This design was run with modified .lib files in place of the original ASAP7 PDK's. Gate delays, capacitances and power were changed (see the excerpt below), so these are not the results of the original ASAP7. The PDK's .lef, .gds and wire RC files are unchanged.

==> src/rtl/uart_tx.sv <==
// uart_tx: 8-bit UART transmitter with a one-entry holding register, clocked at the oversample rate
module uart_tx #(
  parameter int PARITY_EN  = 1,
  parameter int PARITY_ODD = 0,
  parameter int OVERSAMPLE = 16
) (
  input  logic       clk_16x,
  input  logic       rst,
  input  logic [7:0] tx_data,
  input  logic       tx_valid,
  output logic       tx_ready,
  output logic       txd,
  output logic       tx_busy,
  output logic       tx_done
);
  localparam int TW = $clog2(OVERSAMPLE);
  typedef enum logic [2:0] {IDLE, START, DATA, PARITY, STOP} state_t;
  state_t state, state_n;
  logic [TW-1:0] tick, tick_n;
  logic [2:0] bit_idx, bit_n;
  logic [7:0] shift_reg, shift_n, hold_reg, hold_n;
  logic hold_full, full_n, txd_n, accept, last_tick, stop_last;
  assign accept = tx_valid && tx_ready;
  assign last_tick = tick == TW'(OVERSAMPLE - 1);
  assign stop_last = state == STOP && last_tick;
  assign tx_ready = !hold_full;
  assign tx_busy = state != IDLE;
  assign tx_done = stop_last;
  // next state, counters and buffers; txd is precomputed from the next state so the line is registered
  always_comb begin
    state_n = state;
    tick_n = (state == IDLE || last_tick) ? '0 : tick + TW'(1);
    bit_n = bit_idx;
    shift_n = shift_reg;
    hold_n = hold_reg;
    full_n = hold_full;
    if (accept && tx_busy && !stop_last) begin
      hold_n = tx_data;
      full_n = 1'b1;
    end
    case (state)
      IDLE: if (accept) begin
        shift_n = tx_data;
        state_n = START;
      end
      START: if (last_tick) begin
        state_n = DATA;
        bit_n = '0;
      end
      DATA: if (last_tick) begin
        bit_n = bit_idx + 3'd1;
        if (bit_idx == 3'd7) state_n = PARITY_EN != 0 ? PARITY : STOP;
      end
      PARITY: if (last_tick) state_n = STOP;
      STOP: if (last_tick) begin
        if (hold_full) begin
          shift_n = hold_reg;
          full_n = 1'b0;
          state_n = START;
        end else if (accept) begin
          shift_n = tx_data;
          state_n = START;
        end else state_n = IDLE;
      end
      default: state_n = IDLE;
    endcase
    txd_n = state_n == START  ? 1'b0 :
            state_n == DATA   ? shift_n[bit_n] :
            state_n == PARITY ? (^shift_n) ^ (PARITY_ODD != 0) : 1'b1;
  end
  // state register; reset abandons any frame and forces the line high immediately
  always_ff @(posedge clk_16x or negedge rst) begin
    if (!rst) begin
      state <= IDLE;
      tick <= '0;
      bit_idx <= '0;
      shift_reg <= '0;
      hold_reg <= '0;
      hold_full <= 1'b0;
      txd <= 1'b1;
    end else begin
      state <= state_n;
      tick <= tick_n;
      bit_idx <= bit_n;
      shift_reg <= shift_n;
      hold_reg <= hold_n;
      hold_full <= full_n;
      txd <= txd_n;
    end
  end
endmodule

==> config.mk <==
export PLATFORM = asap7
export DESIGN_NAME = uart_tx
export DESIGN_NICKNAME = d
export VERILOG_FILES = /design/src/rtl/uart_tx.sv
export SDC_FILE = /design/constraint.sdc
export NUM_CORES = 1
export LEC_CHECK = 0
export ABC_AREA = 1
export ABC_CLOCK_PERIOD_IN_PS = 280
export BUFFER_PORTS_ARGS = -buffer_cell BUFx2_ASAP7_75t_R
export CELL_PAD_IN_SITES_DETAIL_PLACEMENT = 0
export CELL_PAD_IN_SITES_GLOBAL_PLACEMENT = 1
export CORE_MARGIN = 1
export CORE_UTILIZATION = 30
export CORNER = TC
export CTS_CLUSTER_DIAMETER = 8
export DETAILED_ROUTE_END_ITERATION = 12
export PLACE_DENSITY_LB_ADDON = 0.1
export SYNTH_ARGS = -nofsm -noshare
export SYNTH_HDL_FRONTEND = slang
export SYNTH_SLANG_ARGS = --single-unit
export TC_NLDM_LIB_FILES = /design/modified/asap7sc7p5t_AO_RVT_TT_nldm_211120.lib /design/modified/asap7sc7p5t_INVBUF_RVT_TT_nldm_220122.lib /design/modified/asap7sc7p5t_OA_RVT_TT_nldm_211120.lib /design/modified/asap7sc7p5t_SIMPLE_RVT_TT_nldm_211120.lib /design/modified/asap7sc7p5t_SEQ_RVT_TT_nldm_220123.lib
==> constraint.sdc <==
# times in ps, capacitances in fF
create_clock -name clk_16x -period 280 [get_ports clk_16x]
set_input_delay 28 -clock clk_16x [delete_from_list [all_inputs] [get_ports clk_16x]]
set_output_delay 28 -clock clk_16x [all_outputs]
set_load 5 [all_outputs]
==> asap7_excerpts/config.mk <==
# Some lines of asap7/config.mk
# The design's config.mk overrides what is set with ?=.
export DONT_USE_CELLS          = *x1p*_ASAP7* *xp*_ASAP7*
export DONT_USE_CELLS          += SDF* ICG*
export PLACE_DENSITY ?= 0.60
export MIN_ROUTING_LAYER       ?= M2
export MIN_CLK_ROUTING_LAYER   ?= M4
export MAX_ROUTING_LAYER       ?= M7
==> asap7_excerpts/tech.lef <==
# Some lines of asap7/lef/asap7_tech_1x_201209.lef
LAYER M2
  TYPE ROUTING ;
  DIRECTION HORIZONTAL ;
  WIDTH 0.018 ;
  PITCH 0.045 0.036 ;
END M2
LAYER M3
  TYPE ROUTING ;
  DIRECTION VERTICAL ;
  PITCH 0.036 ;
  WIDTH 0.018 ;
END M3
LAYER M4
  TYPE ROUTING ;
  DIRECTION HORIZONTAL ;
  PITCH 0.048 ;
  WIDTH 0.024 ;
END M4
LAYER M5
  TYPE ROUTING ;
  DIRECTION VERTICAL ;
  PITCH 0.048 ;
  WIDTH 0.024 ;
END M5
LAYER M6
  TYPE ROUTING ;
  DIRECTION HORIZONTAL ;
  PITCH 0.064 ;
  WIDTH 0.032 ;
END M6
LAYER M7
  TYPE ROUTING ;
  DIRECTION VERTICAL ;
  PITCH 0.064 ;
  WIDTH 0.032 ;
  TYPE ROUTING ;
  DIRECTION VERTICAL ;
END M7
# Some lines of asap7/lef/asap7sc7p5t_28_R_1x_220121a.lef
SITE asap7sc7p5t
  CLASS CORE ;
  SIZE 0.054 BY 0.270 ;
END asap7sc7p5t
==> asap7_excerpts/setRC.tcl <==
# Some lines of asap7/setRC.tcl
# kohm/um and fF/um, for estimates until the routed wires are extracted.
set_layer_rc -layer M2 -resistance 4.62311E-02 -capacitance 1.84542E-01
set_layer_rc -layer M3 -resistance 3.63251E-02 -capacitance 1.53955E-01
set_layer_rc -layer M4 -resistance 2.03083E-02 -capacitance 1.89434E-01
set_layer_rc -layer M5 -resistance 1.93005E-02 -capacitance 1.71593E-01
set_layer_rc -layer M6 -resistance 1.18619E-02 -capacitance 1.76146E-01
set_layer_rc -layer M7 -resistance 1.25311E-02 -capacitance 1.47030E-01
set_wire_rc -signal -resistance 3.23151E-02 -capacitance 1.73323E-01
set_wire_rc -clock -resistance 5.13971E-02 -capacitance 1.44549E-01
==> asap7_excerpts/modified/cells.lib <==
/* modified .lib: these are not the original PDK's values */
/* An excerpt, not the whole library; the values are the modified ones that the flow read. Cells:
   for some kinds of gate, the type with the most total area after synthesis. It also covers part of
   the worst setup path after layout. Some of that path's arcs have their delay table, with only the
   index points near the path's slews and loads. Where several tables fit an arc's edges, the
   slowest sets its delay; tables that set no delay on this path are left out. The other tables are
   samples, cut to their first index points. Units and nominal conditions, the same in each file,
   are given once. Other cells, attributes and tables are omitted. */
/* /design/modified/asap7sc7p5t_AO_RVT_TT_nldm_211120.lib (modified) */
library (asap7sc7p5t_AO_RVT_TT_nldm_211120) {
  delay_model : table_lookup;
  capacitive_load_unit (1,ff);
  leakage_power_unit : "1pW";
  time_unit : "1ps";
  voltage_unit : "1V";
  nom_voltage : 0.7;
  lu_table_template (delay_template_7x7_x1) {
    variable_1 : input_net_transition;
    variable_2 : total_output_net_capacitance;
  }
  power_lut_template (power_template_7x7_x1) {
    variable_1 : input_transition_time;
    variable_2 : total_output_net_capacitance;
  }
  cell (AOI21x1_ASAP7_75t_R) {
    area : 0.11664;
    leakage_power () {
      value : 215.83;
    }
    pin (Y) {
      direction : output;
      function : "(!A1 * !B) + (!A2 * !B)";
      max_capacitance : 23.04;
      timing () {
        related_pin : "B";
        timing_sense : negative_unate;
        timing_type : combinational;
        when : "(A1 * !A2)";
        cell_fall (delay_template_7x7_x1) {
          index_1 ("10, 20");
          index_2 ("0.36, 0.72, 1.44");
          values ( \
            "4.03456, 4.6654, 5.71805", \
            "5.20588, 6.06301, 7.4592" \
          );
        }
      }
      internal_power () {
        related_pin : "B";
        when : "(!A1 * !A2)";
        rise_power (power_template_7x7_x1) {
          index_1 ("5, 10, 20");
          index_2 ("0.36, 0.72");
          values ( \
            "0.200389, 0.203507", \
            "0.19585, 0.199729", \
            "0.195644, 0.195595" \
          );
        }
      }
    }
    pin (A1) {
      direction : input;
      capacitance : 1.21265;
    }
    pin (A2) {
      direction : input;
      capacitance : 1.04999;
    }
    pin (B) {
      direction : input;
      capacitance : 1.23646;
    }
  }
}
/* /design/modified/asap7sc7p5t_INVBUF_RVT_TT_nldm_220122.lib (modified) */
library (asap7sc7p5t_INVBUF_RVT_TT_nldm_211120) {
  lu_table_template (delay_template_7x7_x1) {
    variable_1 : input_net_transition;
    variable_2 : total_output_net_capacitance;
  }
  cell (BUFx3_ASAP7_75t_R) {
    area : 0.08748;
    leakage_power () {
      value : 216.914;
    }
    pin (Y) {
      direction : output;
      function : "A";
      max_capacitance : 92.16;
      timing () {
        related_pin : "A";
        timing_sense : positive_unate;
        timing_type : combinational;
        cell_rise (delay_template_7x7_x1) {
          index_1 ("40, 80");
          index_2 ("5.76, 11.52");
          values ( \
            "20.0443, 24.9414", \
            "24.526, 29.4269" \
          );
        }
      }
    }
    pin (A) {
      direction : input;
      capacitance : 0.780692;
    }
  }
  cell (INVx1_ASAP7_75t_R) {
    area : 0.04374;
    leakage_power () {
      value : 54.7399;
    }
    pin (Y) {
      direction : output;
      function : "!A";
      max_capacitance : 46.08;
    }
    pin (A) {
      direction : input;
      capacitance : 0.570334;
    }
  }
  cell (INVx2_ASAP7_75t_R) {
    area : 0.05832;
    pin (Y) {
      direction : output;
      function : "!A";
      max_capacitance : 92.16;
      timing () {
        related_pin : "A";
        timing_sense : negative_unate;
        timing_type : combinational;
        cell_fall (delay_template_7x7_x1) {
          index_1 ("5, 10, 20");
          index_2 ("1.44, 2.88, 5.76");
          values ( \
            "3.09117, 4.38567, 6.93895", \
            "3.94725, 5.31326, 7.83497", \
            "5.18135, 7.0078, 9.77762" \
          );
        }
      }
    }
    pin (A) {
      direction : input;
      capacitance : 1.09739;
    }
  }
}
/* /design/modified/asap7sc7p5t_OA_RVT_TT_nldm_211120.lib (modified) */
library (asap7sc7p5t_OA_RVT_TT_nldm_211120) {
  lu_table_template (delay_template_7x7_x1) {
    variable_1 : input_net_transition;
    variable_2 : total_output_net_capacitance;
  }
  cell (OA21x2_ASAP7_75t_R) {
    area : 0.10206;
    leakage_power () {
      value : 142.258;
    }
    pin (Y) {
      direction : output;
      function : "(A1 * B) + (A2 * B)";
      max_capacitance : 92.16;
      timing () {
        related_pin : "A1";
        timing_sense : positive_unate;
        timing_type : combinational;
        cell_rise (delay_template_7x7_x1) {
          index_1 ("5, 10, 20");
          index_2 ("1.44, 2.88, 5.76");
          values ( \
            "19.9832, 23.4771, 29.5413", \
            "21.424, 24.9156, 30.9723", \
            "24.5602, 27.9987, 34.066" \
          );
        }
      }
    }
    pin (A1) {
      direction : input;
      capacitance : 0.576871;
    }
    pin (A2) {
      direction : input;
      capacitance : 0.608287;
    }
    pin (B) {
      direction : input;
      capacitance : 0.59556;
    }
  }
}
/* /design/modified/asap7sc7p5t_SIMPLE_RVT_TT_nldm_211120.lib (modified) */
library (asap7sc7p5t_SIMPLE_RVT_TT_nldm_211120) {
  lu_table_template (delay_template_7x7_x1) {
    variable_1 : input_net_transition;
    variable_2 : total_output_net_capacitance;
  }
  power_lut_template (power_template_7x7_x1) {
    variable_1 : input_transition_time;
    variable_2 : total_output_net_capacitance;
  }
  cell (AND3x1_ASAP7_75t_R) {
    area : 0.08748;
    leakage_power () {
      value : 85.646;
    }
    pin (Y) {
      direction : output;
      function : "(A * B * C)";
      max_capacitance : 46.08;
      timing () {
        related_pin : "A";
        timing_sense : positive_unate;
        timing_type : combinational;
        cell_rise (delay_template_7x7_x1) {
          index_1 ("5, 10, 20");
          index_2 ("0.72, 1.44, 2.88");
          values ( \
            "15.5513, 18.2368, 22.8295", \
            "16.4713, 19.1904, 23.7303", \
            "18.5062, 21.1471, 25.7318" \
          );
        }
      }
    }
    pin (A) {
      direction : input;
      capacitance : 0.725399;
    }
    pin (B) {
      direction : input;
      capacitance : 0.680208;
    }
    pin (C) {
      direction : input;
      capacitance : 0.679317;
    }
  }
  cell (NAND2x1_ASAP7_75t_R) {
    area : 0.08748;
    leakage_power () {
      value : 72.9884;
    }
    pin (Y) {
      direction : output;
      function : "(!A) + (!B)";
      max_capacitance : 46.08;
    }
    pin (A) {
      direction : input;
      capacitance : 1.22783;
    }
    pin (B) {
      direction : input;
      capacitance : 1.22801;
    }
  }
  cell (NAND3x1_ASAP7_75t_R) {
    area : 0.16038;
    pin (Y) {
      direction : output;
      function : "(!A) + (!B) + (!C)";
      max_capacitance : 46.08;
      timing () {
        related_pin : "A";
        timing_sense : negative_unate;
        timing_type : combinational;
        cell_rise (delay_template_7x7_x1) {
          index_1 ("20, 40, 80, 160");
          index_2 ("2.88, 5.76, 11.52, 23.04");
          values ( \
            "16.0289, 23.898, 39.2628, 69.8549", \
            "20.9544, 28.747, 44.2081, 74.7995", \
            "28.4622, 38.3064, 54.3697, 84.4904", \
            "39.2522, 52.8573, 73.4869, 105.133" \
          );
        }
      }
    }
    pin (A) {
      direction : input;
      capacitance : 1.60404;
    }
    pin (B) {
      direction : input;
      capacitance : 1.56281;
    }
    pin (C) {
      direction : input;
      capacitance : 1.49792;
    }
  }
  cell (NOR2x1_ASAP7_75t_R) {
    area : 0.08748;
    leakage_power () {
      value : 66.4709;
    }
    pin (Y) {
      direction : output;
      function : "(!A * !B)";
      max_capacitance : 46.08;
      internal_power () {
        related_pin : "B";
        rise_power (power_template_7x7_x1) {
          index_1 ("5, 10, 20");
          index_2 ("0.72, 1.44, 2.88");
          values ( \
            "0.285101, 0.290689, 0.294704", \
            "0.276062, 0.28466, 0.287045", \
            "0.269856, 0.274438, 0.279527" \
          );
        }
      }
    }
    pin (A) {
      direction : input;
      capacitance : 1.30177;
    }
    pin (B) {
      direction : input;
      capacitance : 1.32233;
    }
  }
  cell (NOR2x2_ASAP7_75t_R) {
    area : 0.1458;
    pin (Y) {
      direction : output;
      function : "(!A * !B)";
      max_capacitance : 92.16;
      timing () {
        related_pin : "B";
        timing_sense : negative_unate;
        timing_type : combinational;
        cell_rise (delay_template_7x7_x1) {
          index_1 ("5, 10, 20, 40");
          index_2 ("1.44, 2.88, 5.76");
          values ( \
            "4.75716, 6.4129, 9.69673", \
            "5.63785, 7.33784, 10.6303", \
            "7.08407, 9.1257, 12.419", \
            "9.01894, 11.6825, 15.9309" \
          );
        }
      }
    }
    pin (A) {
      direction : input;
      capacitance : 2.51003;
    }
    pin (B) {
      direction : input;
      capacitance : 2.66608;
    }
  }
  cell (TIEHIx1_ASAP7_75t_R) {
    area : 0.04374;
    leakage_power () {
      value : 1.03466;
    }
    pin (H) {
      direction : output;
      function : "1";
    }
  }
  cell (XNOR2x2_ASAP7_75t_R) {
    area : 0.16038;
    pin (Y) {
      direction : output;
      function : "(A * B) + (!A * !B)";
      max_capacitance : 92.16;
      timing () {
        related_pin : "A";
        timing_sense : negative_unate;
        timing_type : combinational;
        when : "!B";
        cell_fall (delay_template_7x7_x1) {
          index_1 ("5, 10");
          index_2 ("1.44, 2.88");
          values ( \
            "18.2293, 20.1905", \
            "19.1339, 21.0946" \
          );
        }
      }
    }
    pin (A) {
      direction : input;
      capacitance : 0.962928;
    }
    pin (B) {
      direction : input;
      capacitance : 0.930945;
    }
  }
  cell (XOR2x2_ASAP7_75t_R) {
    area : 0.16038;
    leakage_power () {
      value : 268.01;
    }
    pin (Y) {
      direction : output;
      function : "(A * !B) + (!A * B)";
      max_capacitance : 92.16;
    }
    pin (A) {
      direction : input;
      capacitance : 0.911629;
    }
    pin (B) {
      direction : input;
      capacitance : 0.962311;
    }
  }
}
/* /design/modified/asap7sc7p5t_SEQ_RVT_TT_nldm_220123.lib (modified) */
library (asap7sc7p5t_SEQ_RVT_TT_nldm_220123) {
  lu_table_template (delay_template_7x7) {
    variable_1 : input_net_transition;
    variable_2 : total_output_net_capacitance;
  }
  power_lut_template (passive_power_template_7x1) {
    variable_1 : input_transition_time;
  }
  cell (DFFASRHQNx1_ASAP7_75t_R) {
    area : 0.37908;
    leakage_power () {
      value : 282.784;
    }
    pin (QN) {
      direction : output;
      function : "IQN";
      max_capacitance : 46.08;
      timing () {
        related_pin : "CLK";
        timing_sense : non_unate;
        timing_type : rising_edge;
        cell_fall (delay_template_7x7) {
          index_1 ("20, 40, 80");
          index_2 ("5.76, 11.52, 23.04");
          values ( \
            "54.0148, 67.6362, 92.0638", \
            "57.5879, 71.219, 95.6277", \
            "62.7694, 76.4026, 100.818" \
          );
        }
      }
    }
    pin (CLK) {
      direction : input;
      capacitance : 0.59714;
      internal_power () {
        when : "(!D * !RESETN * !SETN * !QN)";
        rise_power (passive_power_template_7x1) {
          index_1 ("5, 10");
          values ( \
            "0.245653, 0.242979" \
          );
        }
      }
    }
    pin (D) {
      direction : input;
      capacitance : 0.724566;
    }
    pin (RESETN) {
      direction : input;
      capacitance : 0.954329;
    }
    pin (SETN) {
      direction : input;
      capacitance : 1.39249;
    }
    ff (IQN,IQNN) {
      clear : "!SETN";
      clocked_on : "CLK";
      next_state : "!D";
      preset : "!RESETN";
    }
  }
}
The following results are with the modified .lib, not the original.
### Word-level counts from Yosys, hierarchy flattened

Index checks and enable logic that the tools add are counted.

* input bits: 11
* register bits after elaboration: 28

* magnitude comparators: 1
* eq/ne operators: 9
* multiplexer cells: 26
* add/sub/neg operators: 2
* reductions and logical operators: 10

Operator list (count)
* 2-to-1 mux 3 bit: 8
* 2-to-1 mux 8 bit: 3
* case mux 8 bit (2 select lines): 1
* case mux 3 bit (5 select lines): 1
* == test 3 x 2 -> 1 bit, second input constant: 4
* 2-to-1 mux 1 bit: 10
* XOR reduction 8 bit: 1
* == test 3 x 1 -> 1 bit, second input constant: 2
* == test 3 bit, second input constant: 2
* case mux 3 bit (2 select lines): 1
* adder 4 x 1 -> 4 bit, second input constant: 1
* == test 4 bit, second input constant: 1
* logical AND 1 bit: 4
* < comparator 3 x 4 -> 1 bit, second input constant: 1
* 2-to-1 mux 4 bit: 1
* adder 3 x 1 -> 3 bit, second input constant: 1
* binary-select mux 1 bit (select 3 bit): 1
* zero test 3 bit: 1
* nonzero test 3 bit: 1
* zero test 1 bit: 2
* logical OR 1 bit: 1

### Longest topological paths before layout

* depth in word-level cells: 10
* gate-level depth with buffers: 15
* gate-level depth less buffers: 14

### Worst setup path before layout

OpenSTA, ideal clock, no wires.

* path type: reg-to-reg
* start: register hold_full
* end: register txd
* slack: 71.1 ps
* arrival time: 197.4 ps
* cell stages (with the launch flop): 12
* buffers on the path: 2
* data required time: 268.5 ps
* clock period less this slack: 208.9 ps
* path through: DFFASRHQNx1 BUFx3 INVx3 BUFx2 AOI211x1 AOI211x1 NOR2x2 XOR2x2 XNOR2x2 NAND2x1 AOI21x1 NOR2x2

* longest elaborated chain between the ends: 10
* elaborated cells between the ends (all ways): 20
* those cells by class: eq/ne: 3; mux: 14; reduce/logical: 3

Ends and longest elaborated chain
* from (decl): RTL line 22 `logic hold_full, full_n, txd_n, accept, last_tick, stop_last;`
* from (signal assigned): RTL line 87 `hold_full <= full_n;`
* zero test 1 bit: RTL line 26 `assign tx_ready = !hold_full;`
* logical AND 1 bit: RTL line 23 `assign accept = tx_valid && tx_ready;`
* 2-to-1 mux 8 bit / 2-to-1 mux 1 bit (equally long branches): RTL line 42, 60
* 2-to-1 mux 8 bit / 2-to-1 mux 1 bit (equally long branches): RTL line 56 `if (hold_full) begin`
* 2-to-1 mux 8 bit / 2-to-1 mux 3 bit (equally long branches): RTL line 55 `STOP: if (last_tick) begin`
* case mux 8 bit (2 select lines) / case mux 3 bit (5 select lines) (equally long branches): RTL line 41 `case (state)`
* binary-select mux 1 bit (select 3 bit) (tied with other cells): RTL line 68 `state_n == DATA ? shift_n[bit_n] :`
* 2-to-1 mux 1 bit (on tied branches): RTL line 68, 69
* 2-to-1 mux 1 bit: RTL line 68
* 2-to-1 mux 1 bit (*): RTL line 67 `txd_n = state_n == START ? 1'b0 :`
* net txd_n: RTL line 22
* to (signal assigned): RTL line 88 `txd <= txd_n;`
* to (decl): RTL line 12 `output logic txd,`

Mark *: on every way through the listed nets, which the timed path passes. The rest lies on a longest branch. The select of a mux whose other input is x is not followed.
A chain may end at the register's enable or synchronous reset.

### Final worst setup path

* start: register state[0]
* end: register txd

* longest elaborated chain between the ends: 7
* elaborated cells between the ends (all ways): 23
* those cells by class: eq/ne: 7; mux: 14; reduce/logical: 2

Ends and longest elaborated chain
* from (decl): RTL line 18 `state_t state, state_n;`
* from (signal assigned): RTL line 82 `state <= state_n;`
* 2-to-1 mux 3 bit: RTL line 52 `if (bit_idx == 3'd7) state_n = PARITY_EN != 0 ? PARITY : STOP;`
* 2-to-1 mux 3 bit: RTL line 50 `DATA: if (last_tick) begin`
* case mux 3 bit (5 select lines): RTL line 41
* == test 3 x 2 -> 1 bit: RTL line 69 `state_n == PARITY ? (^shift_n) ^ (PARITY_ODD != 0) : 1'b1;`
* 2-to-1 mux 1 bit: RTL line 69
* 2-to-1 mux 1 bit: RTL line 68
* 2-to-1 mux 1 bit (*): RTL line 67
* net txd_n: RTL line 22

Marks and branches as above.

### Cells and area after synthesis, for the excerpt's cell types

Cells by type
* DFFASRHQNx1: count 28, area of all instances 10.614 um2
* AOI21x1: count 39, area of all instances 4.549 um2
* NOR2x1: count 29, area of all instances 2.537 um2
* INVx1: count 54, area of all instances 2.362 um2
* NAND2x1: count 19, area of all instances 1.662 um2
* NAND3x1: count 7, area of all instances 1.123 um2
* NOR2x2: count 7, area of all instances 1.021 um2
* XOR2x2: count 5, area of all instances 0.802 um2
* AND3x1: count 8, area of all instances 0.700 um2
* BUFx3: count 3, area of all instances 0.262 um2
* OA21x2: count 2, area of all instances 0.204 um2
* INVx2: count 3, area of all instances 0.175 um2
* XNOR2x2: count 1, area of all instances 0.160 um2
* TIEHIx1: count 1, area of all instances 0.044 um2
* other types (17): count 44, area of all instances 5.365 um2
* total: count 250, area of all instances 31.580 um2

### Slew, load and delay along the final worst setup path

Extracted parasitics: loads include the wires, and delays are computed at the effective capacitance, not at the whole load.

* path type: reg-to-reg
* clock arrival at the launching flip-flop: 34.6 ps

Arcs
* DFFASRHQNx1: arc CLK->QN, transitions rise->fall, wire delay to the input 0.0 ps, input slew 38.2 ps, fanout 7, load 8.63 fF, cell delay 63.6 ps, arrival at the output 98.2 ps
* NAND3x1: arc A->Y, transitions fall->rise, wire delay to the input 1.0 ps, input slew 49.8 ps, fanout 8, load 9.40 fF, cell delay 39.9 ps, arrival at the output 139.1 ps
* BUFx3: arc A->Y, transitions rise->rise, wire delay to the input 1.9 ps, input slew 67.4 ps, fanout 5, load 6.92 fF, cell delay 23.8 ps, arrival at the output 164.8 ps
* AOI21x1: arc B->Y, transitions rise->fall, wire delay to the input 0.6 ps, input slew 16.6 ps, fanout 1, load 1.27 fF, cell delay 6.5 ps, arrival at the output 172.0 ps
* AOI21x1: arc B->Y, transitions fall->rise, wire delay to the input 0.1 ps, input slew 8.1 ps, fanout 1, load 1.19 fF, cell delay 7.3 ps, arrival at the output 179.4 ps
* INVx2: arc A->Y, transitions rise->fall, wire delay to the input 0.1 ps, input slew 10.1 ps, fanout 1, load 2.78 fF, cell delay 5.1 ps, arrival at the output 184.6 ps
* NOR2x2: arc B->Y, transitions fall->rise, wire delay to the input 0.3 ps, input slew 6.5 ps, fanout 3, load 3.29 fF, cell delay 6.9 ps, arrival at the output 191.7 ps
* XOR2x2: arc A->Y, transitions rise->rise, wire delay to the input 0.5 ps, input slew 11.4 ps, fanout 2, load 2.09 fF, cell delay 13.7 ps, arrival at the output 206.0 ps
* XNOR2x2: arc A->Y, transitions rise->fall, wire delay to the input 0.2 ps, input slew 8.5 ps, fanout 1, load 1.23 fF, cell delay 18.6 ps, arrival at the output 224.8 ps
* NAND2x1: arc A->Y, transitions fall->rise, wire delay to the input 0.1 ps, input slew 6.0 ps, fanout 1, load 1.34 fF, cell delay 8.9 ps, arrival at the output 233.7 ps
* AOI21x1: arc A1->Y, transitions rise->fall, wire delay to the input 0.1 ps, input slew 12.3 ps, fanout 1, load 2.67 fF, cell delay 8.9 ps, arrival at the output 242.8 ps
* NOR2x2: arc B->Y, transitions fall->rise, wire delay to the input 0.1 ps, input slew 12.8 ps, fanout 1, load 0.77 fF, cell delay 5.2 ps, arrival at the output 248.1 ps

* arrival time: 248.1 ps
* data required time: 308.1 ps
* slack: 60.0 ps

The following results are with the modified .lib, not the original.
==> impl_metrics.py <==
metrics = {
    "floorplanning": {
        "io_pins": 15,
        "core_area_um2": 102,
        "die_x_um": 12.3,
        "initial_utilization_pct": 31.0,
        "placementRows": 37,
        "die_height_um": 12.3,
        "dieArea_um2": 150,
    },
    "detailed_routing": {
        "vias": 2124,
        "drc": 0,
        "detail-route-antenna-nets": 0,
        "routed_wirelength_um": 613,
        "viasPerCell": 5.73,
        "wl_per_cell_um": 1.65,
        "dr.pass1.iters": 4,
        "drt-initial-drc-count": 32,
    },
    "critical_path": {
        "critical_path.cell_chain": "NAND3x1, BUFx3, AOI21x1, AOI21x1, INVx2, NOR2x2, XOR2x2, XNOR2x2, NAND2x1, AOI21x1, NOR2x2",
        "critPathRequiredTime_ps": 308,
        "crit_type": "reg2reg",
        "r2r_start": "state[0]",
        "cp_num_cells": 11,
        "reg2reg_to": "txd",
        "cp_max_fo": 8,
        "endpoint": "txd",
        "start_kind": "flip-flop",
        "reg2reg_depth": 11,
        "critPathTopFamily": "flip-flops",
        "cp_data_arrival_time_ps": 248,
        "worstSetupEndpointType": "flip-flop",
        "path_buf_inv": 2,
        "crit_path_frequent_cell": "AOI21x1",
        "startpoint": "state[0]",
        "regToRegSetupSlack_ps": 60,
        "crit_slowest_cell": "DFFASRHQNx1",
        "max_stage_delay_ps": 64,
    },
    "logic_synthesis": {
        "synth.avg_cell_area_um2": 0.126,
        "synth-warning-count": 1,
        "async_reset_ff_share_pct": 100,
        "netlist_area_um2": 31.6,
        "yosysSeqAreaShare_pct": 33.6,
        "syn_inst": 250,
        "synthFlopType": "DFFASRHQNx1",
        "synth-seq-cells": 28,
        "ys_types": 31,
    },
    "timing": {
        "period_minus_slack_ps": 220,
        "clock_skew_ps": 5.66,
        "finalHoldWorstSlack_ps": 8.28,
        "rsz0062_at_grt": "false",
        "fmax_mhz": 4550,
        "tightestPinTransition_ps": 106,
        "setup_slack_ps": 60.0,
        "fin_crit_sh_pct": 78.6,
        "fin_setup_tns_ps": 0,
        "slew_viol_final": 0,
        "finalHoldViolations": 0,
        "finalSetupViolCount": 0,
        "slew_headroom_pct": 67.0,
    },
    "layout": {
        "final_common_cell": "INVx1",
        "fin_area_um2": 36.3,
        "n_fill_cell": 545,
        "area_growth_pct": 14.8,
        "fin_nets": 309,
        "diodes": 0,
        "final_cell_mix": "54 x INVx1, 39 x AOI21x1, 29 x NOR2x1, 28 x DFFASRHQNx1, 28 x TIEHIx1",
        "regArea_um2": 10.6,
        "drive_gt1_share_pct": 18.5,
        "multi_input_area_um2": 17.4,
    },
    "global_routing": {
        "grt_overflow": 0,
        "grt_pass1_wl_um": 1000,
        "grtUsageTotal_pct": 5.31,
        "grt_pass1_vias": 2050,
        "grt_max_degree": 29,
    },
    "power": {
        "pwr-share-comb_pct": 63.7,
        "total_power_w": 0.000669,
        "sw_frac_of_total_pct": 49.8,
        "pwr-share-clk_pct": 10.1,
        "power_density_mw_per_mm2": 18400,
        "p_int_w": 0.000336,
        "ir_drop_mv": 4.87,
        "seq_power_share_pct": 26.3,
        "power.leakage_nw": 26.6,
        "p_sw_w": 0.000333,
    },
    "clocking": {
        "postCtsSetupBuffers": 0,
        "clockRootBuffer": "BUFx2",
        "cts_made_buffers": 3,
        "cts_max_level": 1,
        "cts_sinks": 28,
        "cts_tree": "done",
        "cts_max_path_buffers": 2,
        "clock_latency_ps": 37,
        "path_clk_slew_ps": 38,
    },
    "placement": {
        "placed_cell_area_um2": 35.3,
        "io_buffers": 14,
        "gp_congestion": 0.505,
        "preCtsSetupSlack_ps": 62.2,
        "dp_hpwl_um": 474,
    },
    "run": {
        "max_cap_viol_count": 0,
    },
    "outcome": {
        "status": "finished, final reports clean",
    },
    "worst_hold_path": {
        "hp-class": "in2async",
    },
}
synthesized netlist by cell type, types with 2 or more instances:
library cell | instances | area [um^2]
BUFx3 | 3 | 0.262
NOR2x1 | 29 | 2.54
AO21x1 | 14 | 1.22
BUFx4f | 2 | 0.233
BUFx2 | 3 | 0.219
NOR2x2 | 7 | 1.02
INVx2 | 3 | 0.175
AND2x2 | 2 | 0.175
XOR2x2 | 5 | 0.802
DFFASRHQNx1 | 28 | 10.6
AOI22x1 | 2 | 0.292
AOI211x1 | 6 | 1.05
NOR3x1 | 2 | 0.321
NAND2x1 | 19 | 1.66
AND3x1 | 8 | 0.700
XOR2x1 | 2 | 0.350
NAND2x2 | 3 | 0.437
OA21x2 | 2 | 0.204
INVx1 | 54 | 2.36
NAND3x1 | 7 | 1.12
AOI21x1 | 39 | 4.55
stage by stage:
stage	utilization, %	cells
final	35.6	371
after global routing	35.6	371
after CTS	35.5	370
after detailed placement	34.7	359
after global placement	34.7	359
after floorplan	-	277
final cells by class:
class                   instances  share of cell area (%)
inverters                      59                    7.44
clock buffers                   4                   0.925
repair buffers                 25                    5.15
multi-input cells             153                    47.9
flip-flops and latches         28                    29.3
tie cells                      28                    3.38
well taps                      74                    5.95
metal layers:
layer	GRT usage (%)	routed length, um
M6	0	0
M5	1.44	13
M4	1.12	23
M7	0	0
M2	12.6	270
M3	10.6	306
cell families (layout without fill, tap and decap cells):
group	Yosys count	in the layout	synth area share, %
simple gates	78	78	25.7
buf+inv	68	88	11.3
compound gates	66	66	24.6
flops	28	28	33.6
xor+xnor	9	9	4.71
other cells	1	28	0.139
power by group through the flow:
| stage | combinational [W] | clock [W] | sequential [W] |
|---|---|---|---|
| 2_1_floorplan | 0.000396 | 0 | 0.000175 |
| 3_3_place_gp | 0.000429 | 0 | 0.000179 |
| 3_5_place_dp | 0.000427 | 0 | 0.000180 |
| 4_1_cts | 0.000430 | 0.0000704 | 0.000176 |
| 5_1_grt | 0.000450 | 0.0000732 | 0.000178 |
| 6_report | 0.000426 | 0.0000674 | 0.000176 |
what timing repair did:
item / in CTS / in global routing
setup endpoints to repair: 0 / 0
hold endpoints to repair: 7 / 1
gates resized for setup: 0 / 0
hold buffers: 7 / 1
how the worst min path moves through the flow:
stage               start     endpoint  slack, ps  depth (start not counted)
2_1_floorplan         rst          txd         11                          0
3_5_place_dp   tx_data[6]  hold_reg[6]         43                          2
4_1_cts        tx_data[7]  hold_reg[7]        0.1                          2
3_3_place_gp   tx_data[6]  hold_reg[6]         43                          2
6_report              rst  hold_reg[1]          8                          1
5_1_grt        tx_data[6]  hold_reg[6]          7                          3
Note: power is estimated with default switching activity, not from simulation.
